File: config.mk
export PLATFORM = ihp-sg13g2
export DESIGN_NAME = mips_bus_sequencer
export DESIGN_NICKNAME = d
export VERILOG_FILES = /design/src/rtl/mips_bus_sequencer.sv
export SDC_FILE = /design/constraint.sdc
export NUM_CORES = 1
export LEC_CHECK = 0
export BUFFER_PORTS_ARGS = -buffer_cell sg13g2_buf_2
export CORE_ASPECT_RATIO = 0.7
export CORE_MARGIN = 22
export CORE_UTILIZATION = 43
export CTS_BUF_LIST = sg13g2_buf_16
export CTS_CLUSTER_DIAMETER = 200
export DETAILED_ROUTE_END_ITERATION = 10
export PLACE_DENSITY = 0.72
export SKIP_LAST_GASP = 1
export SYNTH_ARGS = -nofsm -noshare
export SYNTH_HDL_FRONTEND = slang
export SYNTH_SLANG_ARGS = --single-unit
File: constraint.sdc
create_clock -name clk -period 1.4 [get_ports clk]
set_clock_uncertainty 0.2 [all_clocks]
set_input_delay 0 -clock clk [delete_from_list [all_inputs] [get_ports clk]]
set_output_delay 0 -clock clk [all_outputs]
set_load 0.01 [all_outputs]
File: src/rtl/mips_bus_sequencer.sv
// Multi-cycle MIPS bus sequencer: orders fetch, execute, memory access and
// HI/LO wait phases, and counts retired instructions.
module mips_bus_sequencer (
  input  logic        clk,
  input  logic        reset,
  input  logic        waitrequest,
  input  logic        mem_read,
  input  logic        mem_write,
  input  logic        md_start,
  input  logic        md_done,
  input  logic        halt_req,
  output logic [2:0]  state,
  output logic        read,
  output logic        write,
  output logic        addr_sel,
  output logic        ir_load,
  output logic        pc_write,
  output logic        reg_commit,
  output logic        active,
  output logic [31:0] instr_count
);

  localparam int unsigned STATE_W = 3;
  localparam int unsigned COUNT_W = 32;

  localparam logic [STATE_W-1:0] FETCH  = STATE_W'(0);
  localparam logic [STATE_W-1:0] EXEC1  = STATE_W'(1);
  localparam logic [STATE_W-1:0] EXEC2  = STATE_W'(2);
  localparam logic [STATE_W-1:0] MDWAIT = STATE_W'(3);
  localparam logic [STATE_W-1:0] HALTED = STATE_W'(4);

  logic [STATE_W-1:0] next_state;
  logic               mem_op;

  assign mem_op = mem_read | mem_write;

  // State register
  always_ff @(posedge clk or negedge reset) begin
    if (!reset) state <= FETCH;
    else        state <= next_state;
  end

  // Retired-instruction counter; wraps naturally at 2^32
  always_ff @(posedge clk or negedge reset) begin
    if (!reset)              instr_count <= '0;
    else if (state == EXEC2) instr_count <= instr_count + COUNT_W'(1);
  end

  // Next-state logic; unused codes recover to FETCH
  always_comb begin
    next_state = FETCH;
    case (state)
      FETCH:   next_state = waitrequest ? FETCH : EXEC1;
      EXEC1: begin
        if (mem_op)        next_state = waitrequest ? EXEC1 : EXEC2;
        else if (md_start) next_state = MDWAIT;
        else               next_state = EXEC2;
      end
      MDWAIT:  next_state = md_done ? EXEC2 : MDWAIT;
      EXEC2:   next_state = halt_req ? HALTED : FETCH;
      HALTED:  next_state = HALTED;
      default: next_state = FETCH;
    endcase
  end

  // Output decode; ir_load is gated so a held reset never captures IR
  always_comb begin
    read       = 1'b0;
    write      = 1'b0;
    addr_sel   = 1'b0;
    ir_load    = 1'b0;
    pc_write   = 1'b0;
    reg_commit = 1'b0;
    active     = (state != HALTED);
    case (state)
      FETCH: begin
        read    = 1'b1;
        ir_load = reset & ~waitrequest;
      end
      EXEC1: begin
        if (mem_write) begin
          write    = 1'b1;
          addr_sel = 1'b1;
        end else if (mem_read) begin
          read     = 1'b1;
          addr_sel = 1'b1;
        end
      end
      EXEC2: begin
        pc_write   = 1'b1;
        reg_commit = 1'b1;
      end
      default: ;
    endcase
  end

endmodule

# --- Word level (Yosys, flattened, before mapping) ---
# Cells that the tools add are included.
word_totals:
  reg_bits: 35
  word_cells: 28
  input_bits: 8
  out_inout_bits: 42
classes:
  n_eq_ne: 5
  n_bitwise: 3
  n_reduce_logical: 1
  n_mux: 16
  addsub: 1
ops:
  columns: ["op", "n"]
  rows:
  - ["$add 32x1->32 const B", 1]
  - ["$pmux 3 s5", 1]
  - ["$mux 1", 11]
  - ["$eq 3x2->1 const B", 2]
  - ["$mux 2", 2]
  - ["$eq 3x1->1 const B", 1]
  - ["$eq 3x3->1 const B", 1]
  - ["$logic_not 3->1", 1]
  - ["$mux 3", 1]
  - ["$ne 3x3->1 const B", 1]
  - ["$pmux 1 s2", 1]
  - ["$and 1x1->1", 1]
  - ["$not 1->1", 1]
  - ["$or 1x1->1", 1]

# --- Logic depth before layout (Yosys ltp) ---
# Gate-level depths: netlist of run 1.
depth:
  depth_word: 3
  depth_mapped: 5

# --- Worst setup path after synthesis of run 1 ---
# No wires, ideal clock.
synth_timing:
  path_type: "register -> register"
  from: "register instr_count[4]"
  to: "register instr_count[30]"
  arrival_time_ns: 1.212
  slack_ns: -0.135
  path_stages_with_launch: 6
  cell_sequence: "dfrbpq_1 and4_1 nand4_1 nor4_2 nand4_1 xnor2_1"
synth_between:
  elab_chain_cells: 1
synth_lines:
  columns: ["element", "line", "text"]
  rows:
  - ["from (decl)", "20", "output logic [31:0] instr_count"]
  - ["from (signal assigned)", "46", "else if (state == EXEC2) instr_count <= instr_count + COUNT_W'(1);"]
  - ["$add 32x1->32", "46", null]
# Every way passes these cells.
# A chain may end at the register's enable or synchronous reset.

# --- Worst setup path after layout of run 1 ---
layout_timing:
  from: "register instr_count[19]"
  to: "register instr_count[29]"
# Same word-level chain as after synthesis.

==> results of run 1 <==
stage by stage:
step	hold WS, ns	area, sq um	setup WS (ns)	total power, mW	cells
finish	0.03263	4131	-0.04084	3.365	246
floorplan	-0.1252	2865	-0.05951	1.807	139
global placement	0.001408	3444	-0.002325	2.015	206
detailed placement	-0.002620	3444	-0.06142	2.033	206
CTS	0.03155	4055	-0.01268	3.378	238
global route	0.04804	4131	-0.1331	3.482	246
cell type report:
cell class,count,area (sq um),area share (%)
Sequential cell,35,1725,41.77
Multi-Input combinational cell,97,1112,26.92
Timing Repair Buffer,94,825.6,19.98
Clock buffer,9,408.2,9.881
Clock inverter,7,38.10,0.9223
Inverter,4,21.77,0.5270
placed cells by master (no fill, tap or decap):
cell type,instances
nand2b_1,1
buf_2,54
and2_2,1
xnor2_1,26
nand4_1,9
nand2_2,2
dfrbpq_2,6
buf_16,9
nand2_1,10
xor2_1,6
mux2_1,1
a21oi_1,2
nand3_1,13
nor4_2,1
a22oi_1,1
nor2_1,4
or3_1,1
and3_2,1
o21ai_1,1
nor3_1,4
dfrbpq_1,29
nor2_2,4
inv_1,11
and4_1,1
or2_1,1
buf_1,35
and3_1,3
nor3_2,1
and2_1,3
dlygate4sd3_1,5
flip-flops by register name, indices dropped and copies added, names as in the netlist:
register,count
instr_count,32
state,3
final timing paths:
kind | start | endpoint | slack [ns] | depth (start not counted)
max | instr_count[19] | instr_count[29] | -0.04 | 6
min | mem_write | write | 0.03 | 4
max reg2reg | instr_count[19] | instr_count[29] | -0.04 | 6
min reg2reg | instr_count[31] | instr_count[31] | 0.08 | 1
max in group asynchronous | reset | instr_count[19] | 0.37 | 4
min in group asynchronous | reset | instr_count[16] | 0.24 | 2
report_power, final:
part	internal (mW)	switching, mW	total (mW)
logic	0.236	0.261	0.497
registers	1.52	0.0493	1.57
clock network	0.947	0.352	1.30
metal layers:
metal / part of all wire [%] / GRT usage [%] / vias up
Metal5: 0 / 0 / -
Metal4: 3.2 / 0 / 0
Metal3: 44 / 8.614 / 26
Metal2: 53 / 13.85 / 598
Metal1: - / - / 707
timing repair:
action	CTS	global route
resized for setup	1	7
hold endpoints to repair	10	0
setup buffers	11	9
pin swaps	5	19
setup endpoints to repair	5	19
hold buffers	5	0
critical path, stage by stage (launching register included):
cell and delay [ns]:
dfrbpq_1 0.20, and3_1 0.15, nand4_1 0.20, nor4_2 0.24, buf_1 0.13, nand3_1 0.09, xnor2_1 0.11
cells by family (layout without fill, tap and decap cells):
kind of cell | after synthesis | after routing | share of synthesized area (%)
buf+inv | 7 | 114 | 1.532
flops | 35 | 35 | 60.31
mux | 1 | 1 | 0.6382
compound gates | 4 | 4 | 1.339
simple gates | 60 | 60 | 19.85
xor+xnor | 32 | 32 | 16.34
==> results by group, run 1 <==
Layout
  – Fillers: ~300
  – Post-route core utilization: approximately 66%
  – Layout net count: ~250
  – # diodes: 0
  – Share of post-route cells with drive strength above 1: 32.11%
  – Area growth, synth to finish: 45.31%

Clock network
  – # H-tree levels: 3
  – CTS Buffer Depth: 2
  – TritonCTS Buffers: 9
  – Skew-Pair Late Insertion Delay: roughly 0.16 ns
  – CTS tree: built
  – CTS root buf: buf_16
  – Clk slew on worst S/H paths: roughly 0.02 ns
  – Clock sinks: 35

Detailed routing
  – Via count: 1331
  – Wire length on Metal3: about 2700 um
  – DRC: 0
  – WL Metal2: roughly 3300 um
  – DR pass1 iterations: 4
  – DR WL/cell: approximately 25 um
  – ANT nets after route: 0
  – Initial DRC Count: 36
  – Metal4 WL: 194 um
  – Final wirelength: roughly 6000 um
  – Via density: 5.411

Floorplanning
  – Row count: 17
  – Die Y: between 100 and 150 um
  – CORE AREA: around 0.0062 sq mm
  – Die area: ~0.016 sq mm
  – # Taps: 0
  – I/O pins: 50
  – Initial core utilization: a little under half
  – Die Span X: ~140 um

Outcome
  – Status: finished with violations
  – Violated checks: negative setup slack

Timing
  – RSZ-0062 raised after global routing: true
  – Number of max-fanout violations in the final report: 0
  – Pins over their slew limit: 0
  – Rel. slew slack: a little over 90%
  – Min cycle time layout: 1.441 ns
  – Final worst-path cycle share: 102.9%
  – Fin. Hold Viols: 0
  – Setup TNS: -0.06682 ns
  – Worst-margin pin slew: 0.2245 ns
  – F_max: ~700 MHz
  – Finish-stage setup viols: 3
  – Post-route worst setup slack: -0.04084 ns

Placed design
  – Count of input and output buffers: roughly 50
  – Final HPWL DP: roughly 4600 um
  – Routability cong.: approximately 0.53

Global route
  – First-pass GRT wire length: between 9000 and 10000 um
  – Vias in the first global route: 1389
  – GRT Util Overall: roughly 5.4%
  – Pin count of the biggest net entering global routing: 9
  – Initial antenna violation count: 0
  – Gr ovfl total: 0

Logic synthesis
  – Mapped Avg Cell Area: 20.45 sq um
  – Ys Warns: 1
  – Synth top area share: around three fifths
  – Synth Instances: ~140
  – Synth top area cells: dfrbpq_1 60%, xnor2_1 13%, nand3_1 4.1%
  – Syn Nets: 147
  – Yosys cell types: 22
  – Most instantiated cells after synthesis: 35 x dfrbpq_1, 26 x xnor2_1, 13 x nand3_1
  – Most common cell in the netlist: dfrbpq_1
  – Cell area after synthesis: ~0.0028 sq mm
  – FF+latch count, synth: 35
  – Yosys top cell by area: dfrbpq_1
  – Top FF cell, synth: dfrbpq_1
  – Register area share after synthesis: slightly above 60%

Job
  – Max Cap Viol: 0

Power
  – LEAKAGE: ~170 nW
  – Maximum vdd drop: ~7.6 mV
  – Power per Cell Area: just over 800 mW/mm^2

Worst setup path
  – Worst-path fanout max: 4
  – Kind of critical path: reg -> reg
  – Required @ worst endpoint: roughly 1.2 ns
  – Startpoint types: register
  – Crit path DAT: 1.28 ns
  – CP Capture Type: register

Hold path
  – Worst min-delay path class: in -> out
No activity file was read; power rests on OpenSTA's default activity.
==> run 2, diff against run 1 <==
--- a/config.mk
+++ b/config.mk
@@ -10,8 +10,8 @@
 export CORE_MARGIN = 22
 export CORE_UTILIZATION = 43
 export CTS_BUF_LIST = sg13g2_buf_16
-export CTS_CLUSTER_DIAMETER = 200
 export DETAILED_ROUTE_END_ITERATION = 10
+export GPL_TIMING_DRIVEN = 0
 export PLACE_DENSITY = 0.72
 export SKIP_LAST_GASP = 1
 export SYNTH_ARGS = -nofsm -noshare
==> run 2 against run 1 <==
Clock power about the same. Setup slack gained 0.035 ns. Die area did not move. Sequential power about the same. Non-clock buffer count is 12 lower. Via count down 3.5%. The flow finishes with violations (negative hold slack, negative setup slack). Critical endpoint is now instr_count[31].
==> results by group, run 2 (synthesized netlist as in run 1, its figures left out) <==
Outcome
  – Status: finished with violations
  – Violated checks: negative hold slack, negative setup slack

Global route
  – Pin count of the biggest net entering global routing: 9
  – Gr ovfl total: 0
  – Initial antenna violation count: 0
  – Vias in the first global route: 1337
  – First-pass GRT wire length: 9165 um
  – GRT Util Overall: between 5 and 6%

Detailed routing
  – Initial DRC Count: between 60 and 70
  – Wire length on Metal3: 2648 um
  – Via density: approximately 5.5
  – DRC: 0
  – Final wirelength: between 6000 and 7000 um
  – Via count: approximately 1.3k
  – DR WL/cell: about 26 um
  – DR pass1 iterations: 4
  – WL Metal2: 3221 um
  – Metal4 WL: ~170 um
  – ANT nets after route: 0

Hold path
  – Hold path start: md_done
  – Hold worst-path end: state[0]
  – Hold Crit Depth: 5
  – Worst min-delay path class: in -> reg

Layout
  – Layout net count: 237
  – Commonest non-fill, non-tap cell in the layout: buf_2
  – Post-route core utilization: between 60 and 70%
  – Max reg flops: 32
  – Cell area after layout: 0.004028 sq mm
  – Share of post-route cells with drive strength above 1: about a third
  – Most flops, register: instr_count
  – Largest registers: instr_count: 32 flops, state: 3 flops
  – Area growth, synth to finish: 41.67%
  – Fillers: between 300 and 400
  – # diodes: 0
  – Most frequent cells in the layout: 51 x buf_2, 27 x dfrbpq_1, 26 x buf_1, 26 x xnor2_1, 13 x nand3_1

Worst setup path
  – Kind of critical path: reg -> reg
  – Reg-to-reg critical path endpoint: instr_count[31]
  – Crit path DAT: roughly 1.3 ns
  – CP Capture Type: register
  – Startpoint types: register
  – Worst-path fanout max: 5
  – Flop-to-flop setup slack: -0.006 ns
  – Required @ worst endpoint: 1.24 ns
  – R2R cell count: 7
  – Reg-to-reg startpoint: instr_count[5]

Clock network
  – Skew-Pair Late Insertion Delay: 0.16 ns
  – # H-tree levels: 3
  – Clock sinks: 35
  – TritonCTS Buffers: 9
  – CTS root buf: buf_16
  – Clk slew on worst S/H paths: around 0.020 ns
  – CTS Buffer Depth: 2
  – CTS tree: built

Power
  – LEAKAGE: between 150 and 200 nW
  – Power per Cell Area: around 840 mW/mm^2
  – Maximum vdd drop: ~15 mV

Timing
  – Worst-margin pin slew: roughly 0.24 ns
  – RSZ-0062 raised after global routing: true
  – Min Hold Slack: -0.05727 ns
  – Setup TNS: -0.01508 ns
  – Fin. Hold Viols: 1
  – F_max: 711.4 MHz
  – Min cycle time layout: 1.406 ns
  – Post-route worst setup slack: -0.005767 ns
  – Finish-stage setup viols: 3
  – Rel. slew slack: between 90% and 100%
  – Pins over their slew limit: 0
  – Final worst-path cycle share: 100.4%
  – Number of max-fanout violations in the final report: 0

Floorplanning
  – Die area: 0.01582 sq mm
  – Die Y: 112.0 um
  – I/O pins: 50
  – CORE AREA: approximately 0.0062 sq mm
  – # Taps: 0
  – Initial core utilization: 45.63%
  – Die Span X: 141.2 um
  – Row count: 17

Placed design
  – Dpl cell area: between 0.003 and 0.004 sq mm
  – Final HPWL DP: 4348 um
  – Count of input and output buffers: 49
  – Routability cong.: approximately 0.53

Job
  – Max Cap Viol: 0
[run 2: worst max path at each step]
stage | from | endpoint | slack [ns] | depth (start not counted)
3_3_place_gp | instr_count[4] | instr_count[31] | -0.25 | 5
5_1_grt | instr_count[6] | instr_count[31] | -0.11 | 7
3_5_place_dp | instr_count[6] | instr_count[31] | -0.29 | 5
4_1_cts | instr_count[18] | instr_count[31] | -0.001 | 6
2_1_floorplan | instr_count[5] | instr_count[31] | -0.06 | 5
6_report | instr_count[5] | instr_count[31] | -0.006 | 7
[run 2: critical path: stages (launching register included)]
cell      delay [ns]
dfrbpq_2        0.18
and4_1          0.17
nand4_1         0.12
buf_4           0.11
nor4_2          0.13
buf_2           0.13
nand4_1         0.13
xnor2_1         0.11
[run 2: cell type report]
type | count | area, sq um | area share [%]
plain buffers | 3 | 23.59 | 0.5856
flip-flops and latches | 35 | 1729 | 42.93
clock buffers | 9 | 408.2 | 10.14
multi-input cells | 97 | 1101 | 27.34
repair buffers | 79 | 705.8 | 17.52
clock inverters | 7 | 38.10 | 0.9459
inverters | 4 | 21.77 | 0.5405
[run 2: power by group]
group,switching [mW],internal (mW)
sequential,0.0581,1.52
clock,0.353,0.947
combinational,0.264,0.232
[run 2: metrics by stage]
| step | hold WS (ns) | cells | setup slack (ns) | power [mW] |
|---|---|---|---|---|
| 4_1_cts | 0.02569 | 225 | -0.001148 | 3.389 |
| 6_report | -0.05727 | 234 | -0.005767 | 3.377 |
| 5_1_grt | 0.002159 | 234 | -0.1114 | 3.505 |
| 3_3_place_gp | 0.001095 | 188 | -0.2537 | 2.007 |
| 3_5_place_dp | 0.01306 | 194 | -0.2946 | 2.027 |
| 2_1_floorplan | -0.1252 | 139 | -0.05951 | 1.807 |
[run 2: per-layer routing]
layer | share of wire (%) | up-vias | global-route usage, %
Metal1 | - | 689 | -
Metal2 | 53 | 561 | 13.97
Metal3 | 44 | 34 | 8.772
Metal4 | 2.8 | 0 | 0
Metal5 | 0 | - | 0
[run 2: what timing repair did]
| item | CTS | global route |
|---|---|---|
| cloned | 0 | 0 |
| setup buffers | 11 | 10 |
| setup endpoints to repair | 19 | 15 |
| hold endpoints to repair | 3 | 0 |
| pin swaps | 7 | 15 |
| gates resized for setup | 3 | 5 |
| hold buffers | 4 | 0 |
==> run 3, diff against run 2 <==
--- a/config.mk
+++ b/config.mk
@@ -13,7 +13,6 @@
 export DETAILED_ROUTE_END_ITERATION = 10
 export GPL_TIMING_DRIVEN = 0
 export PLACE_DENSITY = 0.72
-export SKIP_LAST_GASP = 1
 export SYNTH_ARGS = -nofsm -noshare
 export SYNTH_HDL_FRONTEND = slang
 export SYNTH_SLANG_ARGS = --single-unit
==> run 3 against run 2 <==
The run still ends with negative hold slack, negative setup slack unresolved. Global-route usage stayed put. Non-clock buffer count shrank 1. Die area unchanged. Sequential share of layout area hardly changed. Critical endpoint unchanged. Highest routed layer unchanged.
==> results by group, run 3 (synthesized netlist as in run 1, its figures left out) <==
Clock network
  – CTS tree: built
  – Skew-Pair Late Insertion Delay: approximately 0.16 ns
  – CTS Buffer Depth: 2
  – # H-tree levels: 3
  – Clk slew on worst S/H paths: 0.02 ns
  – TritonCTS Buffers: 9
  – CTS root buf: buf_16
  – Clock sinks: 35

Global route
  – Vias in the first global route: about 1.3k
  – GRT Util Overall: approximately 5.5%
  – Pin count of the biggest net entering global routing: 9
  – Initial antenna violation count: 0
  – Gr ovfl total: 0
  – First-pass GRT wire length: between 9000 and 10000 um

Power
  – Psw: a little under 0.7 mW
  – Maximum vdd drop: 15.42 mV
  – Internal: approximately 2.7 mW
  – Power Total: between 3 and 4 mW
  – LEAKAGE: 170.5 nW
  – Share of total power in the clock network: 38.5%
  – Switching share of total power: around a fifth
  – Power per Cell Area: roughly 840 mW/mm^2
  – Sequential Power Share: 46.8%
  – Combinational power share: about 15%

Placed design
  – Count of input and output buffers: 49
  – Pre-CTS setup slack: -0.2946 ns
  – Routability cong.: around 0.53
  – Final HPWL DP: 4348 um
  – Dpl cell area: between 0.003 and 0.004 sq mm

Outcome
  – Violated checks: negative hold slack, negative setup slack
  – Status: finished with violations

Layout
  – Share of post-route cells with drive strength above 1: between 30% and 40%
  – Cell area after layout: 0.004028 sq mm
  – Largest registers: instr_count: 32 flops, state: 3 flops
  – Area growth, synth to finish: 41.67%
  – Layout net count: around 240
  – # diodes: 0
  – Max reg flops: 32
  – Most frequent cells in the layout: 52 x buf_2, 26 x xnor2_1, 26 x dfrbpq_1, 24 x buf_1, 13 x nand3_1
  – Most flops, register: instr_count
  – Fillers: 305
  – Commonest non-fill, non-tap cell in the layout: buf_2

Worst setup path
  – Required @ worst endpoint: approximately 1.2 ns
  – Reg-to-reg critical path endpoint: instr_count[31]
  – Crit path DAT: between 1 and 1.5 ns
  – CP Capture Type: register
  – R2R cell count: 7
  – Flop-to-flop setup slack: -0.006 ns
  – Worst-path fanout max: 5
  – Kind of critical path: reg -> reg
  – Startpoint types: register
  – Reg-to-reg startpoint: instr_count[5]

Hold path
  – Hold path start: md_done
  – Hold Crit Depth: 5
  – Hold worst-path end: state[0]
  – Worst min-delay path class: in -> reg

Timing
  – Number of max-fanout violations in the final report: 0
  – Pins over their slew limit: 0
  – Finish-stage setup viols: 3
  – Worst-margin pin slew: between 0.2 and 0.25 ns
  – Post-route worst setup slack: -0.006288 ns
  – RSZ-0062 raised after global routing: true
  – F_max: about 700 MHz
  – Min cycle time layout: about 1.4 ns
  – Final worst-path cycle share: 100.4%
  – Min Hold Slack: -0.06056 ns
  – Setup TNS: -0.01818 ns
  – Fin. Hold Viols: 1
  – Rel. slew slack: 90.29%

Floorplanning
  – Die Y: 112.0 um
  – Die Span X: approximately 140 um
  – # Taps: 0
  – I/O pins: 50
  – Die area: around 0.016 sq mm
  – CORE AREA: roughly 0.0062 sq mm
  – Row count: 17
  – Initial core utilization: 45.63%

Detailed routing
  – Via count: ~1.3k
  – ANT nets after route: 0
  – DR pass1 iterations: 4
  – Final wirelength: between 6000 and 7000 um
  – Via density: 5.502
  – Initial DRC Count: 61
  – DR WL/cell: around 26 um
  – DRC: 0

Job
  – Max Cap Viol: 0
[run 3: cell types whose count changed in the layout (fill, tap and decap cells not counted)]
cell,before,now
buf_1,26,24
buf_2,51,52
dfrbpq_1,27,26
dfrbpq_2,8,9
nand2_1,12,11
nand2_2,0,1
[run 3: worst max-delay path by stage]
stage	start	endpoint	slack (ns)	depth (start not counted)
floorplan	instr_count[5]	instr_count[31]	-0.06	5
finish	instr_count[5]	instr_count[31]	-0.006	7
global route	instr_count[6]	instr_count[31]	-0.11	7
detailed placement	instr_count[6]	instr_count[31]	-0.29	5
CTS	state[2]	instr_count[31]	0.0005	7
global placement	instr_count[4]	instr_count[31]	-0.25	5
[run 3: final cells by class]
cell class / count / area, sq um / area share (%)
buffer: 3 / 23.59 / 0.5856
timing repair buffer: 78 / 700.4 / 17.39
clock inverter: 7 / 38.10 / 0.9459
sequential: 35 / 1731 / 42.97
clock buffer: 9 / 408.2 / 10.14
inverter: 4 / 21.77 / 0.5405
multi-input combinational: 97 / 1105 / 27.43
[run 3: metrics by stage]
step / utilization (%) / std cells
after floorplan: - / 139
after global placement: 53.12 / 188
after detailed placement: 53.81 / 194
after CTS: 63.54 / 225
after global routing: 64.65 / 233
final: 64.65 / 233
[run 3: power by group through the flow]
stage | Combinational (mW) | Sequential, mW | Clock [mW]
2_1_floorplan | 0.188 | 1.62 | 0
3_3_place_gp | 0.400 | 1.61 | 0
3_5_place_dp | 0.419 | 1.61 | 0
4_1_cts | 0.498 | 1.57 | 1.32
5_1_grt | 0.548 | 1.59 | 1.37
6_report | 0.497 | 1.58 | 1.30
[run 3: critical path: stages, from the launching register on]
cell and delay, ns:
dfrbpq_2 0.18, and4_1 0.17, nand4_1 0.12, buf_4 0.11, nor4_2 0.13, buf_2 0.13, nand4_1 0.13, xnor2_1 0.11
[run 3: repair_timing]
item / 4_1_cts / 5_1_grt
setup endpoints to repair: 19 / 15
hold endpoints to repair: 3 / 0
hold buffers: 4 / 0
setup buffers: 11 / 9
resized for setup: 4 / 7
pin swaps: 7 / 15
[run 3: metal layers]
metal	vias to the layer above	wire length, um	GRT usage [%]	part of all wire [%]
Metal1	688	-	-	-
Metal2	558	3248	13.97	54
Metal3	36	2598	8.772	43
Metal4	0	219	0	3.6
Metal5	-	0	0	0
